File: config.mk
export PLATFORM = ihp-sg13g2
export DESIGN_NAME = xdma_beat_tracker
export DESIGN_NICKNAME = d
export VERILOG_FILES = /design/src/rtl/xdma_beat_tracker.sv
export SDC_FILE = /design/constraint.sdc
export NUM_CORES = 1
export LEC_CHECK = 0
export ABC_CLOCK_PERIOD_IN_PS = 1900
export BUFFER_PORTS_ARGS = -buffer_cell sg13g2_buf_2
export CAP_MARGIN = 20
export CORE_MARGIN = 20
export CORE_UTILIZATION = 45
export DETAILED_ROUTE_END_ITERATION = 8
export HOLD_SLACK_MARGIN = 0.03
export MAX_ROUTING_LAYER = Metal4
export PLACE_DENSITY_LB_ADDON = 0.05
export SLEW_MARGIN = 20
export SYNTH_ARGS = -nofsm -noshare
export SYNTH_HDL_FRONTEND = slang
export SYNTH_SLANG_ARGS = --single-unit
export TNS_END_PERCENT = 1
File: constraint.sdc
create_clock -name clk_i -period 1.9 [get_ports clk_i]
set_input_delay 0.38 -clock clk_i [delete_from_list [all_inputs] [get_ports clk_i]]
set_output_delay 0.38 -clock clk_i [all_outputs]
set_load 0.05 [all_outputs]
File: src/rtl/xdma_beat_tracker.sv
// -----------------------------------------------------------------------------
// xdma_beat_tracker
//
// Transfer-tracking stage behind the XDMA request manager. Each granted beat
// passes through a single full-throughput output register. The block counts
// accepted and delivered beats, flags the final beat with oup_last_o, and
// pulses done_o for one cycle when the transfer has completed.
//
// Optional feature macro: XDMA_BEAT_TRACKER_STALL_CNT_EN
//   defined   -> stall_cnt_o counts RUN cycles in which downstream stalls a
//                valid beat. It saturates at all-ones and is cleared on an
//                accepted start.
//   undefined -> no counter is built and stall_cnt_o is tied to zero.
//
// Ports:
//   clk_i        clock
//   rst_ni       asynchronous active-low reset
//   start_i      one-cycle pulse that starts a transfer (honoured in IDLE only)
//   len_i        transfer length in beats, sampled together with start_i
//   inp_data_i   upstream beat payload
//   inp_valid_i  upstream valid
//   inp_ready_o  upstream ready
//   oup_data_o   registered beat payload
//   oup_valid_o  downstream valid
//   oup_ready_i  downstream ready
//   oup_last_o   final beat of the transfer
//   done_o       one-cycle completion pulse
//   busy_o       transfer in progress, including the done cycle
//   beat_cnt_o   beats handed downstream in the current transfer
//   stall_cnt_o  downstream stall cycles (zero unless the feature is built)
// -----------------------------------------------------------------------------
module xdma_beat_tracker #(
  parameter type         data_t    = logic,
  parameter int unsigned LEN_WIDTH = 32
) (
  input  logic                 clk_i,
  input  logic                 rst_ni,
  input  logic                 start_i,
  input  logic [LEN_WIDTH-1:0] len_i,
  input  data_t                inp_data_i,
  input  logic                 inp_valid_i,
  output logic                 inp_ready_o,
  output data_t                oup_data_o,
  output logic                 oup_valid_o,
  input  logic                 oup_ready_i,
  output logic                 oup_last_o,
  output logic                 done_o,
  output logic                 busy_o,
  output logic [LEN_WIDTH-1:0] beat_cnt_o,
  output logic [31:0]          stall_cnt_o
);

  typedef enum logic [1:0] {
    ST_IDLE = 2'd0,
    ST_RUN  = 2'd1,
    ST_DONE = 2'd2
  } state_e;

  state_e               state_r;
  state_e               state_d_s;
  logic [LEN_WIDTH-1:0] len_r;
  logic [LEN_WIDTH-1:0] acc_r;
  logic [LEN_WIDTH-1:0] beat_cnt_r;
  data_t                data_r;
  logic                 valid_r;

  logic                 start_acc_s;
  logic                 inp_hs_s;
  logic                 out_hs_s;
  logic                 last_s;
  logic                 inp_ready_s;

  // A start is only honoured from IDLE; later pulses leave the transfer alone.
  assign start_acc_s = start_i && (state_r == ST_IDLE);

  // Accept only while beats remain and the output slot is free or draining
  // this cycle, which keeps the single register at one beat per cycle.
  assign inp_ready_s = (state_r == ST_RUN) && (acc_r != len_r) &&
                       (!valid_r || oup_ready_i);
  assign inp_hs_s    = inp_valid_i && inp_ready_s;
  assign out_hs_s    = (state_r == ST_RUN) && valid_r && oup_ready_i;
  assign last_s      = valid_r && (beat_cnt_r == (len_r - LEN_WIDTH'(1)));

  assign inp_ready_o = inp_ready_s;
  assign oup_data_o  = data_r;
  assign oup_valid_o = valid_r;
  assign oup_last_o  = last_s;
  assign done_o      = (state_r == ST_DONE);
  assign busy_o      = (state_r != ST_IDLE);
  assign beat_cnt_o  = beat_cnt_r;

  // FSM state register.
  always_ff @(posedge clk_i or negedge rst_ni) begin
    if (!rst_ni) begin
      state_r <= ST_IDLE;
    end else begin
      state_r <= state_d_s;
    end
  end

  // FSM next-state logic; a zero-length transfer goes straight to DONE.
  always_comb begin
    state_d_s = state_r;
    case (state_r)
      ST_IDLE: begin
        if (start_i) begin
          if (len_i == {LEN_WIDTH{1'b0}}) begin
            state_d_s = ST_DONE;
          end else begin
            state_d_s = ST_RUN;
          end
        end else begin
          state_d_s = ST_IDLE;
        end
      end
      ST_RUN: begin
        if (out_hs_s && last_s) begin
          state_d_s = ST_DONE;
        end else begin
          state_d_s = ST_RUN;
        end
      end
      ST_DONE: begin
        state_d_s = ST_IDLE;
      end
      default: begin
        state_d_s = ST_IDLE;
      end
    endcase
  end

  // Length capture, beat counters and the output register.
  always_ff @(posedge clk_i or negedge rst_ni) begin
    if (!rst_ni) begin
      len_r      <= {LEN_WIDTH{1'b0}};
      acc_r      <= {LEN_WIDTH{1'b0}};
      beat_cnt_r <= {LEN_WIDTH{1'b0}};
      data_r     <= '0;
      valid_r    <= 1'b0;
    end else if (start_acc_s) begin
      len_r      <= len_i;
      acc_r      <= {LEN_WIDTH{1'b0}};
      beat_cnt_r <= {LEN_WIDTH{1'b0}};
      data_r     <= '0;
      valid_r    <= 1'b0;
    end else if (state_r == ST_RUN) begin
      // A load wins over an unload so a simultaneous pair keeps valid high.
      if (inp_hs_s) begin
        acc_r   <= acc_r + LEN_WIDTH'(1);
        data_r  <= inp_data_i;
        valid_r <= 1'b1;
      end else if (out_hs_s) begin
        valid_r <= 1'b0;
      end else begin
        valid_r <= valid_r;
      end
      if (out_hs_s) begin
        beat_cnt_r <= beat_cnt_r + LEN_WIDTH'(1);
      end else begin
        beat_cnt_r <= beat_cnt_r;
      end
    end else begin
      valid_r <= valid_r;
    end
  end

`ifdef XDMA_BEAT_TRACKER_STALL_CNT_EN
  logic [31:0] stall_r;

  // Saturating count of RUN cycles where a valid beat is held by downstream.
  always_ff @(posedge clk_i or negedge rst_ni) begin
    if (!rst_ni) begin
      stall_r <= 32'd0;
    end else if (start_acc_s) begin
      stall_r <= 32'd0;
    end else if ((state_r == ST_RUN) && valid_r && !oup_ready_i &&
                 (stall_r != 32'hFFFF_FFFF)) begin
      stall_r <= stall_r + 32'd1;
    end else begin
      stall_r <= stall_r;
    end
  end

  assign stall_cnt_o = stall_r;
`else
  assign stall_cnt_o = 32'd0;
`endif

endmodule

==> run metrics, run 1 <==
outcome finished, violations left; failing checks max-fanout violations, negative setup slack; Placeable Area 24700 um2; fmax 0.4456 GHz; n_diodes 0; first-pass GRT wire length 39.15 mm; DRC 0; Area Growth Syn to Fin 16.55%; Final Max Slew Viols 0; total gr overflow 0; die height 199.9 um; Sw Share 25.76%; Clock Skew 0.01003 ns; Tcrit/Tclk final 118.1%; Metal3 Wirelength 11.72 mm; crit end category output port; row count 41; Ys Warns 1; Metal4 wire length 549 um; Clk Tree Root Cell buf_8; Final Critical Period 2.244 ns; Via-to-Cell Ratio 5.924; min setup slack post-route -0.3441 ns; Internal 5.360 mW; Hold Fails Final Rpt 0; Setup-failing EPs final 2; largest net degree at the start of global routing 17; CTS buffer count 17; worst path required time 1.52 ns; Avg Synthesized Cell Area 16.02 um2; measured slew at the worst slew-check pin 0.3943 ns; length of routed wiring on Metal2 13.24 mm; DRT iter0 DRCs 273; RSZ-0062 raised after global routing true; Reg power frac 49.7%; Final Non-Filler Cells 877; sequential-to-total area share from yosys stat 42.59%; max-fanout violation count 1; tap cells 0; drt total wl 25.51 mm; antenna viol nets, final 0; Final Wtd Congestion 0.6607; Initial Util 46.57%; total vias in the final route 5195; Routed WL per cell 29.09 um; VDD IR max 8.690 mV; clock share of power 26.8%; Top FF cell, synth dfrbpq_1; Power Dens Cells 538.7 nW/um2; share of layout cells above drive strength 1 13.23%; Seq cells post-synth 100; io pins 108; Placed Instances 847; IO Port Bufs 75; Clock Pin Slew Worst Setup and Hold Paths 0.03 ns; router iterations before antenna repair 4; CP startpoint kind flop; Worst slew margin 84.27%; dpl hpwl 20.96 mm; Hold WC Path Type input pin to flop; die area 39950 um2; kind of critical path flop to output port; CTS tree built; H-tree Lvls 4; initial antenna violation count 0; Nets 905; Die X 199.9 um; Leak 766.1 nW; CTS Sinks 100; cell area after synthesis 11500 um2; Logic pwr share 23.5%; arrival time worst endpoint 1.86 ns; Sw Pwr 1.861 mW; Syn Inst Count 718; final hold slack 0.2487 ns; worst-path maximum fanout 5; vias in the first global route 5641; CTS max path bufs 2; GRT Util Overall 12.13%; Netlist cell types 33; Worst-Skew Late Latency 0.31 ns; Max Cap Viol 0
## flip-flops by register name (all words and copies together), names as in the netlist
| name | cells |
|---|---|
| acc_r | 32 |
| beat_cnt_o | 32 |
| len_r | 32 |
| state_r | 2 |
| oup_data_o | 1 |
| oup_valid_o | 1 |
## cells in the mapped netlist, types with 17 or more instances
library cell / number / share of area, %
nor4_1: 31 / 2.9
buf_1: 61 / 3.8
o21ai_1: 20 / 1.6
mux2_1: 37 / 5.8
xor2_1: 62 / 7.8
nand4_1: 25 / 2.4
nor3_1: 30 / 2.4
nor2_1: 83 / 5.2
buf_2: 17 / 1.3
xnor2_1: 56 / 7.1
dfrbpq_1: 100 / 43
inv_1: 28 / 1.3
nand2_1: 36 / 2.3
nand3_1: 18 / 1.4
## cells in the final DEF (no fill, tap or decap), types with 2 or more instances in the layout
cell | synthesis | layout
nor2_1 | 83 | 82
nand3b_1 | 9 | 9
dfrbpq_1 | 100 | 100
a221oi_1 | 4 | 4
nor4_1 | 31 | 29
or3_1 | 9 | 9
nand2_1 | 36 | 36
and2_1 | 9 | 9
nor4_2 | 5 | 7
nand3_1 | 18 | 18
nor2b_1 | 14 | 14
or4_1 | 4 | 4
buf_16 | 1 | 16
nand2b_1 | 12 | 12
inv_1 | 28 | 40
and3_1 | 2 | 2
buf_4 | 3 | 4
a21oi_1 | 9 | 9
mux2_1 | 37 | 37
nand4_1 | 25 | 25
and4_1 | 12 | 12
buf_8 | 2 | 5
o21ai_1 | 20 | 20
buf_2 | 17 | 82
xnor2_1 | 56 | 56
nor3_1 | 30 | 30
xor2_1 | 62 | 62
buf_1 | 61 | 93
or2_1 | 11 | 11
tielo | 1 | 32
a21o_1 | 3 | 3
a22oi_1 | 3 | 3
## final cells by class
cell class	count	area [um2]
timing repair buffer	183	1571
clock buffer	17	749.3
inverter	28	152.4
sequential	100	4899
fill	1425	11290
tie	32	232.2
multi-input combinational	505	5735
clock inverter	12	65.32
## layer usage
layer / global-route usage (%) / share of wire (%) / vias up
Metal1: - / - / 2750
Metal2: 20.70 / 52 / 2372
Metal3: 14.74 / 46 / 73
Metal4: 0.2015 / 2.2 / 0
Metal5: - / 0 / -
## power by group through the flow
stage,Sequential [mW],Combinational (mW),Clock [mW]
after floorplan,3.62,1.25,0
after global placement,3.61,1.68,0
after detailed placement,3.62,1.69,0
after CTS,3.60,1.70,1.98
after global routing,3.64,1.87,2.06
final,3.59,1.70,1.93
## stage by stage
step | power, mW | setup slack (ns) | cell area (um2) | setup TNS [ns] | util [%]
finish | 7.222 | -0.3441 | 13400 | -0.4166 | 54.28
global route | 7.563 | -0.5009 | 13400 | -0.7610 | 54.28
CTS | 7.277 | -0.3682 | 13400 | -0.4765 | 54.25
detailed placement | 5.316 | -0.07861 | 12540 | -0.07861 | 50.76
global placement | 5.296 | -0.06236 | 12540 | -0.06236 | 50.76
floorplan | 4.861 | 0.02682 | 11730 | 0 | -
## critical path, cell delays in order (launching register included)
cell      delay, ns
dfrbpq_1       0.18
nor4_2         0.19
nand4_1        0.19
buf_4          0.13
buf_2          0.08
nor4_2         0.16
buf_1          0.12
nor4_1         0.05
nor4_2         0.17
or4_1          0.14
nor2_2         0.04
buf_8          0.09
## repair_timing
item                       in CTS  in global routing
resized for setup               6                  2
pin swaps                       2                  0
setup endpoints to repair       2                  4
setup buffers                   1                  0
hold buffers                    0                  0
## cell families after synthesis
group	count (synthesis)	synth area share [%]
and+or+nand+nor	311	25.51
xor gates and xnor gates	118	14.89
buffers and inverters	112	7.698
DFF	100	42.59
AOI/OAI and AO/OA	39	3.407
muxes	37	5.837
other	1	0.06310
## worst paths after layout
kind,from,end,slack [ns],depth (start not counted)
setup / recovery,len_r[10],oup_last_o,-0.34,11
hold / removal,inp_data_i,oup_data_o,0.25,3
setup reg to reg,len_r[26],acc_r[19],0.18,11
hold reg to reg,oup_data_o,oup_data_o,0.30,2
max in group asynchronous,rst_ni,acc_r[14],1.02,3
min in group asynchronous,rst_ni,len_r[22],0.34,1
Note: power is estimated with default switching activity, not from simulation.
==> run 2: changes to the inputs <==
Settings changed: CORE_UTILIZATION 45 to 52.
==> run 2 against run 1 <==
Against the previous run:
- the flow still finishes with violations (max-fanout violations, negative setup slack)
- combinational power rose by 10%
- register-to-register slack got worse by 0.45 ns
- utilization increased by 9.8 points
- critical endpoint unchanged
==> run metrics, run 2 (synthesized netlist as in run 1, its figures left out) <==
Final Max Slew Viols 0; Setup TNS -0.5681 ns; die area 35620 um2; Final Critical Period 2.199 ns; worst path required time 1.52 ns; fmax 0.4547 GHz; CTS max path bufs 2; critical path launch point len_r[15]; Die X 188.7 um; Worst slew margin 86.17%; CP startpoint kind flop; global-route track usage on Metal4 0%; most common cell after layout, fill and taps aside buf_1; total gr overflow 0; drt total wl 24.56 mm; antenna viol nets, final 0; Hold-fix buffers, CTS 0; DP Area 12460 um2; dpl ws -0.01494 ns; Clock Pin Slew Worst Setup and Hold Paths 0.03 ns; crit end category output port; router iterations before antenna repair 4; total vias in the final route 5305; Initial Util 53.99%; die height 188.7 um; Critical R2R Launch len_r[3]; Nets 918; CTS Sinks 100; worst-path maximum fanout 4; row count 38; outcome finished, violations left; min setup slack post-route -0.2995 ns; hold path startpoint inp_data_i; kind of critical path flop to output port; DRC 0; VDD IR max 14.46 mV; io pins 108; total power 7.406 mW; initial antenna violation count 0; RSZ-0062 raised after global routing true; Tcrit/Tclk final 115.8%; share of layout cells above drive strength 1 15.73%; Hold WC Path Type input pin to flop; most frequent cells in the layout buf_1 (99), dfrbpq_1 (96), buf_2 (86); Metal3 Usage GRT 14.85%; arrival time worst endpoint 1.82 ns; Final Non-Filler Cells 890; first-pass GRT wire length 37.29 mm; Routed WL per cell 27.60 um; H-tree Lvls 4; Worst-Skew Late Latency 0.31 ns; Setup-failing EPs final 2; Power Dens Cells 542.7 nW/um2; DRT iter0 DRCs 257; Max Cap Viol 0; Area Growth Syn to Fin 18.65%; dpl hpwl 20.04 mm; busiest grt layer Metal2; Via-to-Cell Ratio 5.961; largest net degree at the start of global routing 17; Placed Instances 838; tap cells 0; Clock Skew 0.01103 ns; IO Port Bufs 75; max-fanout violation count 1; Hold Fails Final Rpt 0; final instance area 13650 um2; failing checks max-fanout violations, negative setup slack; Metal2 usage 23.05%; vias in the first global route 5310; measured slew at the worst slew-check pin 0.3468 ns; Leak 556.8 nW; flop2flop setup slack -0.27 ns; n_diodes 0; CTS tree built; GRT Util Overall 12.83%; Final Wtd Congestion 0.6829; Clk Tree Root Cell buf_8; Placeable Area 21300 um2; CTS buffer count 17
[run 2: changes by cell type in the layout (fill, tap and decap cells not counted), moves of 2 or more]
cell | before | now
nor3_1 | 30 | 27
nor2_1 | 82 | 80
dfrbpq_2 | 0 | 4
nor3_2 | 0 | 3
buf_8 | 5 | 8
buf_2 | 82 | 86
nor2_2 | 1 | 3
dfrbpq_1 | 100 | 96
nor4_1 | 29 | 25
buf_1 | 93 | 99
nor4_2 | 7 | 11
[run 2: power by group]
group / switching, mW / internal [mW] / total (mW)
clock: 0.646 / 1.28 / 1.93
combinational: 1.01 / 0.860 / 1.87
sequential: 0.274 / 3.34 / 3.61
[run 2: per-stage QoR]
| stage | utilization, % | hold WS [ns] |
|---|---|---|
| final | 64.05 | 0.2460 |
| after global routing | 64.05 | 0.2153 |
| after CTS | 63.36 | 0.2307 |
| after detailed placement | 58.47 | 0.2924 |
| after global placement | 58.47 | 0.2907 |
| after floorplan | - | 0.3084 |
[run 2: worst max-delay path: stages (launching register included)]
cell and delay [ns]:
dfrbpq_1 0.19, or4_1 0.26, or4_1 0.25, nor4_1 0.18, nor3_2 0.08, or2_1 0.11, or4_1 0.23, nor2_2 0.09
buf_8 0.11
[run 2: what timing repair did]
item | 4_1_cts | 5_1_grt
gates resized for setup | 11 | 28
setup endpoints to repair | 2 | 15
pin swaps | 12 | 17
setup buffers | 21 | 2
[run 2: worst paths after layout]
check	depth (start not counted)	endpoint
setup / recovery	8	oup_last_o
hold / removal	3	oup_data_o
setup reg to reg	22	state_r[0]
hold reg to reg	2	oup_data_o
max in group asynchronous	3	beat_cnt_o[2]
min in group asynchronous	1	acc_r[21]
[run 2: layer usage]
| metal | vias up | share of wire (%) | routed length [um] |
|---|---|---|---|
| Metal1 | 2778 | - | - |
| Metal2 | 2425 | 54 | 13180 |
| Metal3 | 102 | 44 | 10860 |
| Metal4 | 0 | 2.1 | 526 |
| Metal5 | - | 0 | 0 |
[run 2: cell type report]
class / count / area, um2
multi-input combinational: 505 / 5819
clock buffer: 17 / 749.3
fill: 1083 / 7659
clock inverter: 12 / 65.32
tie: 32 / 232.2
inverter: 28 / 152.4
timing repair buffer: 196 / 1722
sequential: 100 / 4906
==> run 3: changes to the inputs <==
Settings changed: CORE_UTILIZATION 52 to 41.
==> run 3 against run 2 <==
Against the previous run:
- the run still ends with max-fanout violations, negative setup slack unresolved
- clock skew decreased by 0.0025 ns
- design area is 0.96% lower
- non-clock buffer count increased by 3
- power fell by 1.8%
- cell count rose by 0.34%
- flip-flop and latch count is the same
- via count shrank 0.43%
- die area rose by 21%
- sequential power about the same
- wire length grew 7.8%
- critical path depth rose by 2
- largest cell class unchanged
==> run metrics, run 3 (synthesized netlist as in run 1, its figures left out) <==
outcome finished, violations left; failing checks max-fanout violations, negative setup slack; drt total wl 26.47 mm; dpl hpwl 21.96 mm; Fillers 1603; Hold Fails Final Rpt 0; Clk Tree Root Cell buf_8; multi-input logic area 5746 um2; worst-path maximum fanout 6; Metal4 wire length 465 um; Setup TNS -0.7606 ns; Final Critical Period 2.225 ns; Clock Skew 0.008548 ns; DRT iter0 DRCs 216; initial antenna violation count 0; vias in the first global route 5560; DRC 0; VDD IR max 10.77 mV; share of layout cells above drive strength 1 13.66%; measured slew at the worst slew-check pin 0.4131 ns; final hold slack 0.2471 ns; Sw Share 25.90%; CP startpoint kind flop; clock share of power 26.6%; most frequent cells in the layout buf_1 (107), dfrbpq_1 (98), buf_2 (85); largest net degree at the start of global routing 17; register area 4903 um2; CTS tree built; total gr overflow 0; fmax 0.4493 GHz; arrival time worst endpoint 1.85 ns; n_diodes 0; Max Cap Viol 0; Die X 207.5 um; Initial Util 42.36%; Worst slew margin 83.53%; CTS max path bufs 2; total vias in the final route 5282; worst path required time 1.52 ns; GRT Util Overall 11.67%; Via-to-Cell Ratio 5.915; tap cells 0; min setup slack post-route -0.3255 ns; Placeable Area 27150 um2; kind of critical path flop to output port; Hold WC Path Type input pin to flop; H-tree Lvls 4; Final Wtd Congestion 0.6517; io pins 108; antenna viol nets, final 0; die area 43050 um2; RSZ-0062 raised after global routing true; max-fanout violation count 1; most common cell after layout, fill and taps aside buf_1; CTS Sinks 100; Area Growth Syn to Fin 17.51%; Sw Pwr 1.885 mW; die height 207.5 um; Power Dens Cells 538.4 nW/um2; Leak 917.0 nW; Setup-failing EPs final 3; Tcrit/Tclk final 117.1%; Metal3 Wirelength 11.81 mm; Clock Pin Slew Worst Setup and Hold Paths 0.03 ns; Routed WL per cell 29.64 um; Final Max Slew Viols 0; Nets 921; router iterations before antenna repair 5; Internal 5.391 mW; CTS buffer count 17; Logic pwr share 24.0%; Reg power frac 49.3%; crit end category output port; Worst-Skew Late Latency 0.31 ns; row count 43; first-pass GRT wire length 39.88 mm; IO Port Bufs 75; length of routed wiring on Metal2 14.20 mm
## run 3: changes by cell type in the layout (fill, tap and decap cells not counted), moves of 2 or more
cell,before,now
buf_1,99,107
buf_8,8,3
nor4_1,25,29
nor4_2,11,7
dfrbpq_1,96,98
dfrbpq_2,4,2
nor2_1,80,82
nor2_2,3,1
nor3_1,27,29
nor3_2,3,1
## run 3: per-stage QoR
stage          power (mW)  instances  instance area, um2  setup WS (ns)  utilization [%]
2_1_floorplan       4.861        749               11730        0.02682                -
3_3_place_gp        5.322        852               12550       -0.02017            46.23
3_5_place_dp        5.336        852               12550       -0.05106            46.23
4_1_cts             7.311        884               13420        -0.3351            49.44
5_1_grt             7.595        893               13520        -0.4923            49.78
6_report            7.277        893               13520        -0.3255            49.78
## run 3: final timing paths
kind | startpoint | to | slack, ns | cells past startpoint
worst max-delay path | len_r[13] | oup_last_o | -0.33 | 10
min in group asynchronous | rst_ni | acc_r[25] | 0.33 | 1
worst max register to register | len_r[13] | state_r[1] | -0.32 | 19
max in group asynchronous | rst_ni | acc_r[4] | 1.04 | 3
worst min-delay path | inp_data_i | oup_data_o | 0.25 | 3
worst min register to register | oup_data_o | oup_data_o | 0.29 | 2
## run 3: what timing repair did
action,4_1_cts,5_1_grt
endpoints found under the hold margin,0,0
endpoints found under the setup margin,2,10
hold buffers,0,0
setup buffers,3,9
pin swaps,10,6
gates resized for setup,6,6
gates cloned,0,0
## run 3: cell type report
class	instances	area share [%]
inverters	28	1.128
tie cells	32	1.718
repair buffers	199	12.34
clock buffers	17	5.544
multi-input cells	505	42.52
clock inverters	12	0.4833
flip-flops and latches	100	36.27
## run 3: critical path, cell delays in order (launching register included)
cell      delay, ns
dfrbpq_1       0.18
nor3_1         0.18
nand4_1        0.21
buf_4          0.14
buf_2          0.10
o21ai_1        0.12
nand2_2        0.09
or2_1          0.11
or4_1          0.23
nor2_2         0.08
buf_8          0.10
## run 3: routing by layer
| layer | global-route usage (%) | vias up | part of all wire [%] |
|---|---|---|---|
| Metal1 | - | 2786 | - |
| Metal2 | 20.57 | 2411 | 54 |
| Metal3 | 13.80 | 85 | 45 |
| Metal4 | 0.02082 | 0 | 1.8 |
| Metal5 | - | - | 0 |
## run 3: power by group through the flow
| stage | Combinational, mW | Sequential (mW) | Clock (mW) |
|---|---|---|---|
| 2_1_floorplan | 1.25 | 3.62 | 0 |
| 3_3_place_gp | 1.71 | 3.61 | 0 |
| 3_5_place_dp | 1.72 | 3.62 | 0 |
| 4_1_cts | 1.74 | 3.59 | 1.97 |
| 5_1_grt | 1.90 | 3.63 | 2.06 |
| 6_report | 1.75 | 3.59 | 1.94 |
